<file path="src/rtl/sar_pkg.sv">
// Shared definitions for the SAR conversion sequencer: FSM encoding,
// averaging-length mapping and accumulator sizing.
package sar_pkg;

  localparam int ACC_W = 11;

  localparam logic [2:0] ST_IDLE = 3'd0;
  localparam logic [2:0] ST_REQ  = 3'd1;
  localparam logic [2:0] ST_CONV = 3'd2;
  localparam logic [2:0] ST_PUSH = 3'd3;
  localparam logic [2:0] ST_WAIT = 3'd4;

  // Burst length N = 1, 2, 4, 8 for avg_sel = 0..3.
  function automatic logic [3:0] avg_n(input logic [1:0] sel);
    return 4'd1 << sel;
  endfunction

endpackage

</file>
<file path="src/rtl/sar_result_fifo.sv">
// Result FIFO: pointer-pair FIFO with an extra wrap bit, head presented
// combinationally, simultaneous push/pop allowed when full.
module sar_result_fifo #(
  parameter int DEPTH = 4,
  parameter int WIDTH = 8
) (
  input  logic             clk,
  input  logic             rst,
  input  logic             wr_en,
  input  logic [WIDTH-1:0] wr_data,
  input  logic             rd_en,
  output logic [WIDTH-1:0] rd_data,
  output logic             empty,
  output logic             full
);

  localparam int AW = $clog2(DEPTH);

  logic [WIDTH-1:0] mem [DEPTH];
  logic [AW:0]      wptr;
  logic [AW:0]      rptr;
  logic             do_push;
  logic             do_pop;

  assign empty   = (wptr == rptr);
  assign full    = (wptr[AW] != rptr[AW]) && (wptr[AW-1:0] == rptr[AW-1:0]);
  assign do_pop  = rd_en && !empty;
  assign do_push = wr_en && (!full || do_pop);
  assign rd_data = empty ? '0 : mem[rptr[AW-1:0]];

  always_ff @(posedge clk) begin
    if (rst) begin
      wptr <= '0;
      rptr <= '0;
    end else begin
      if (do_push) wptr <= wptr + 1'b1;
      if (do_pop)  rptr <= rptr + 1'b1;
    end
  end

  // NOTE: storage is deliberately not reset; rd_data is forced to zero while
  // empty, so stale entries are never observable and the array stays plain RAM.
  always_ff @(posedge clk) begin
    if (do_push) mem[wptr[AW-1:0]] <= wr_data;
  end

endmodule

</file>
<file path="src/rtl/sar_sequencer.sv">
// SAR conversion sequencer: issues go/sample handshakes, averages a burst of
// N results, pushes the average into a result FIFO, optionally re-triggers.
module sar_sequencer
  import sar_pkg::*;
#(
  parameter int FIFO_DEPTH = 4,
  parameter int TIMEOUT    = 64,
  parameter int PERIOD_W   = 16
) (
  input  logic                clk,
  input  logic                rst,
  input  logic                start,
  input  logic                cont,
  input  logic [PERIOD_W-1:0] period,
  input  logic [1:0]          avg_sel,
  output logic                go,
  input  logic                sample,
  input  logic                valid,
  input  logic [7:0]          result,
  input  logic                rd_en,
  output logic [7:0]          rd_data,
  output logic                rd_empty,
  output logic                fifo_full,
  output logic                overflow,
  output logic                timeout_err,
  output logic                busy
);

  localparam int                TO_W    = $clog2(TIMEOUT) + 1;
  localparam logic [TO_W-1:0]   TO_LAST = TO_W'(TIMEOUT - 1);

  logic [2:0]          state;
  logic [2:0]          state_n;
  logic [ACC_W-1:0]    acc;
  logic [3:0]          cnt;
  logic [1:0]          sel_q;
  logic [TO_W-1:0]     tcnt;
  logic [PERIOD_W-1:0] wcnt;
  logic                begin_burst;
  logic                to_hit;
  logic                last_conv;
  logic                wait_done;
  logic                push;
  logic [7:0]          push_data;

  assign go        = (state == ST_REQ);
  assign busy      = (state != ST_IDLE);
  assign push      = (state == ST_PUSH);
  assign push_data = 8'(acc >> sel_q);
  assign to_hit    = (tcnt == TO_LAST);
  assign last_conv = ((cnt + 4'd1) == avg_n(sel_q));
  assign wait_done = (wcnt == period - PERIOD_W'(1));

  always_comb begin
    // NOTE: every output of this block is given a default first so no path
    // leaves it unassigned, which would otherwise infer a latch.
    state_n     = state;
    begin_burst = 1'b0;
    case (state)
      ST_IDLE: if (start) begin_burst = 1'b1;
      ST_REQ: begin
        if (to_hit)      state_n = ST_IDLE;
        else if (sample) state_n = ST_CONV;
      end
      ST_CONV: begin
        if (valid)       state_n = last_conv ? ST_PUSH : ST_REQ;
        else if (to_hit) state_n = ST_IDLE;
      end
      ST_PUSH: begin
        if (!cont)              state_n = ST_IDLE;
        else if (period == '0) begin_burst = 1'b1;
        else                    state_n = ST_WAIT;
      end
      ST_WAIT: begin
        if (!cont)          state_n = ST_IDLE;
        else if (wait_done) begin_burst = 1'b1;
      end
      default: state_n = ST_IDLE;
    endcase
    if (begin_burst) state_n = ST_REQ;
  end

  // NOTE: all registered state uses non-blocking assignments so every flop
  // samples pre-edge values regardless of statement order.
  always_ff @(posedge clk) begin
    if (rst) begin
      state       <= ST_IDLE;
      acc         <= '0;
      cnt         <= '0;
      sel_q       <= '0;
      tcnt        <= '0;
      wcnt        <= '0;
      overflow    <= 1'b0;
      timeout_err <= 1'b0;
    end else begin
      state <= state_n;
      wcnt  <= (state == ST_WAIT) ? wcnt + PERIOD_W'(1) : '0;

      // avg_sel is latched once per burst so mid-burst changes cannot skew N.
      if (begin_burst) begin
        acc   <= '0;
        cnt   <= '0;
        tcnt  <= '0;
        sel_q <= avg_sel;
      end else if (state == ST_CONV && valid) begin
        acc  <= acc + {3'b000, result};
        cnt  <= cnt + 4'd1;
        tcnt <= '0;
      end else if (state == ST_REQ || state == ST_CONV) begin
        tcnt <= tcnt + TO_W'(1);
      end

      if ((state == ST_REQ || (state == ST_CONV && !valid)) && to_hit)
        timeout_err <= 1'b1;
      if (push && fifo_full && !rd_en)
        overflow <= 1'b1;
    end
  end

  sar_result_fifo #(
    .DEPTH (FIFO_DEPTH),
    .WIDTH (8)
  ) u_fifo (
    .clk     (clk),
    .rst     (rst),
    .wr_en   (push),
    .wr_data (push_data),
    .rd_en   (rd_en),
    .rd_data (rd_data),
    .empty   (rd_empty),
    .full    (fifo_full)
  );

endmodule

</file>
<file path="config.mk">
export PLATFORM = asap7
export DESIGN_NAME = sar_sequencer
export DESIGN_NICKNAME = d
export VERILOG_FILES = /design/src/rtl/sar_pkg.sv /design/src/rtl/sar_result_fifo.sv /design/src/rtl/sar_sequencer.sv
export SDC_FILE = /design/constraint.sdc
export NUM_CORES = 1
export LEC_CHECK = 0
export ABC_AREA = 1
export BUFFER_PORTS_ARGS = -buffer_cell BUFx2_ASAP7_75t_R
export CAP_MARGIN = 5
export CORE_MARGIN = 1.2
export CORE_UTILIZATION = 36
export CORNER = BC
export CTS_BUF_LIST = BUFx2_ASAP7_75t_R
export DETAILED_ROUTE_END_ITERATION = 16
export GPL_TIMING_DRIVEN = 0
export PLACE_DENSITY = 0.57
export SYNTH_ARGS = -nofsm -noshare
export SYNTH_HDL_FRONTEND = slang
export SYNTH_SLANG_ARGS = --single-unit
export TNS_END_PERCENT = 30
</file>
<file path="constraint.sdc">
# times in ps, capacitances in fF
create_clock -name clk -period 745 [get_ports clk]
set_input_delay 111.75 -clock clk [delete_from_list [all_inputs] [get_ports clk]]
set_output_delay 111.75 -clock clk [all_outputs]
set_load 5 [all_outputs]
</file>
==> impl_summary.md <==
Min path
The worst hold path was traced through 2 stages. The critical hold path startpoint is wcnt[6]$_SDFF_PP0_. In this run the worst hold path is classified as flop to flop. The endpoint of the worst hold-timing path is wcnt[6]$_SDFF_PP0_.

Timing
The setup clock skew after layout is just under 6 ps. Setup repair after global routing left no endpoint under its margin. The worst hold margin is 45.84 ps. The final count of pins violating max slew is 0. The headroom to the max-slew limit is 0.7820. The count of endpoints failing setup in the final report is 0. The final hold violation count is 0. The slack of the critical path is between 300 and 400 ps.

The period utilization is 0.4731. After routing, the total negative slack on setup checks comes to 0 ps. Subtracting the final worst setup slack from the clock period gives 352.5 ps. For the pin with the worst max-slew slack, the measured transition is 69.77 ps. Derived from the worst setup path, the maximum achievable clock frequency is around 2800 MHz.

Clock tree
Buffers inserted during clock tree synthesis total 9. The buffer levels on the longest clock path is 2. The master cell of the clock root buffer is BUFx2. Clock-pin slew was measured on the worst setup and hold paths at 38 ps.

The clock latency of the later-clocked register in the worst-skew pair is 54 ps. The post-CTS setup buffer count is 0. For this design, the CTS-stage hold fixing added 0 buffers. CTS saw between 80 and 90 sinks. The count of instances resized after the clock tree is built is 0. TritonCTS built the clock tree. The maximum level of the CTS H-tree is 3.

Layout
Once layout is complete, the cells apart from fillers number 803. In the final layout, the share of cells above drive strength 1 is 0.2496. The area growth from synthesis to layout is 11.16%. Once layout is complete, the utilization of the core stands at 0.4095. In the final design database the tool counted approximately 730 nets. The number of antenna diodes in the final layout is 0.

Floorplanning
The initial core utilization is 0.3684. In this run the count of I/O pins placed on the die edge is between 40 and 50. The horizontal die dimension is 16.96 µm. Measured along the y axis, the die boundary spans 16.96 µm.

The initialized floorplan defines 53 standard-cell rows. The area of the core region is 207.1 µm². The total die area is 287.6 µm².

Drt
Summed over all layers, the routed wires come to 1393 µm. The count of nets left with antenna violations once routing finished came out at 0. The routed length per instance is 1.735 µm. The per-cell via count in the routed design is ~6.4.

The final route contains 5106 vias. In the routed design, unresolved DRC markers number 0. The number of violations reported at the end of detailed-routing iteration 0 is 82.

The number of detailed-route iterations in the first pass is 4.

GRT
Across every metal layer, demand over resource in global routing totals 0.06079. Entering global routing, the biggest net connects 19 pins. The via count of the first global-routing pass is 5081. The first global-routing pass estimated 2289 µm of wire. The aggregate global routing overflow is 0.

Critical path
Across all register-to-register paths, the minimum setup slack is 468 ps. The sort of element at the start of the critical path is a flop. STA classifies the critical path endpoint as an output port. The number of cells on the worst reg-to-reg path is 13.

Data on the critical path is required at its endpoint by roughly 630 ps. The beginning of the worst register-to-register path is acc[1]$_SDFFE_PP0P_. The endpoint arrival time on the critical path is 241 ps. Of all nets on the critical path, the largest fanout is 10. The critical path in this run is classified as flop to output port. The endpoint identified for the worst register-to-register timing path is acc[10]$_SDFFE_PP0P_.

Synthesis
The synthesized netlist occupies a cell area of 76.30 µm². Yosys attributes the largest share of cell area to DFFHQNx1 32%, NOR2x1 12%, AO21x1 12%. For this run, the number of Yosys warnings is 1. Averaged over all synthesized cells, the footprint is 0.1200 µm². The async set or reset register ratio after synthesis is 0. The post-synthesis instance total is around 640. The leading register cell type out of synthesis is DFFHQNx1.

The total nets after synthesis is 673. The distinct cell type count of the synthesized netlist is 30. The fraction of post-synthesis cell area in the top cell type by area is 0.3249.

The dominant cell type by area after synthesis is DFFHQNx1. After synthesis, the most frequently instantiated cells are 107 x NOR2x1, 103 x AO21x1, 85 x DFFHQNx1, 85 x INVx1, 43 x NAND2x1. The fraction of the yosys area taken by sequential cells is 0.3249.

The synthesized design contains between 80 and 90 register bits. Among all cell types in the netlist, the one instantiated most often is NOR2x1.

Place
The count of buffers inserted at the top-level ports is 45. The cell count after placement is a little under 800. The final HPWL from detailed placement is 1131 µm.

The congestion estimate from routability-driven global placement came to 0.5635. The worst setup slack before clock tree synthesis is roughly 360 ps.

Pwr
In this run the power density over the cells is 4100 nW/µm². VDD sags by at most about 1.1 mV. For this design the static power due to leakage is 52.92 nW.

Status
The flow ran to the end, and the final reports show no timing, DRC or antenna violations.

Run
Max-cap violations in this run came to 0.
[flip-flops by register name, indices dropped and copies added, names as in the netlist, named ones only]
register     cells
timeout_err      1
tcnt             7
u_fifo.mem      32
cnt              4
overflow         1
state            3
u_fifo.wptr      3
acc             11
wcnt            16
sel_q            2
u_fifo.rptr      3
[placed cells by master (no fill, tap or decap)]
master and n:
NOR2x1 107, AO21x1 103, INVx1 85, DFFHQNx1 85
BUFx2 73, NAND2x1 43, AND3x1 29, XOR2x2 24
AOI21x1 24, AND2x2 19, NOR2x2 15, OA21x2 14
NAND3x1 11, XNOR2x2 10, OAI21x1 10, AO22x1 5
NAND2x2 5, OR4x1 5, FAx1 4, OAI22x1 3
INVx2 3, INVx4 3, NOR3x1 3, OA22x2 2
AND5x1 2, INVx8 2, XNOR2x1 1, BUFx12f 1
AOI211x1 1, AND4x1 1, AOI22x1 1, CKINVDCx5p33 1
CKINVDCx6p67 1, CKINVDCx10 1
[area by class of cell]
type / count / area (µm²)
tap: 106 / 3.091
buffer: 20 / 1.648
clock inverter: 7 / 1.487
fill: 1065 / 122.3
timing repair buffer: 45 / 3.281
multi-input combinational: 442 / 45.88
sequential: 85 / 24.79
clock buffer: 9 / 0.6561
inverter: 89 / 3.980
[metrics by stage]
step | cell area, µm² | power, W
3_3_place_gp | 82.67 | 0.0002481
3_5_place_dp | 82.67 | 0.0002489
4_1_cts | 84.81 | 0.0003502
6_report | 84.81 | 0.0003477
5_1_grt | 84.81 | 0.0003588
2_1_floorplan | 76.30 | 0.0002376
[logic make-up (layout without fill, tap and decap cells)]
logic type	Yosys count	after routing	synth area share
AOI/OAI and AO/OA	163	163	0.2112
xor gates and xnor gates	35	35	0.07376
and+or+nand+nor	240	240	0.3058
DFF	85	85	0.3249
buffers and inverters	109	170	0.07376
adders and majority gates	4	4	0.01070
[layer usage]
metal,track usage,vias to the layer above,wire length (µm)
M4,0.01603,44,76
M6,0,0,0
M5,0.01834,0,52
M1,-,2140,-
M7,0,-,0
M3,0.1215,160,666
M2,0.1398,2762,599
[how the worst max path moves through the flow]
stage | to | slack (ps) | cells past startpoint
floorplan | acc[0]$_SDFFE_PP0P_ | 407 | 15
global placement | acc[3]$_SDFFE_PP0P_ | 366 | 16
detailed placement | acc[2]$_SDFFE_PP0P_ | 364 | 16
CTS | rd_data[5] | 390 | 7
global route | rd_data[5] | 380 | 7
finish | rd_data[5] | 393 | 7
[critical path, cell delays in order, from the launching register on]
cell	delay, ps
DFFHQNx1	41
BUFx2	22
INVx1	22
BUFx2	30
AO21x1	20
AO21x1	18
AOI21x1	9
BUFx2	21
[power by group]
| part | internal [W] | total, W | switching (W) |
|---|---|---|---|
| Combinational | 0.0000271 | 0.0000579 | 0.0000308 |
| Clock | 0.0000283 | 0.000106 | 0.0000774 |
| Sequential | 0.000180 | 0.000184 | 0.00000380 |
Note: power is estimated with default switching activity, not from simulation.
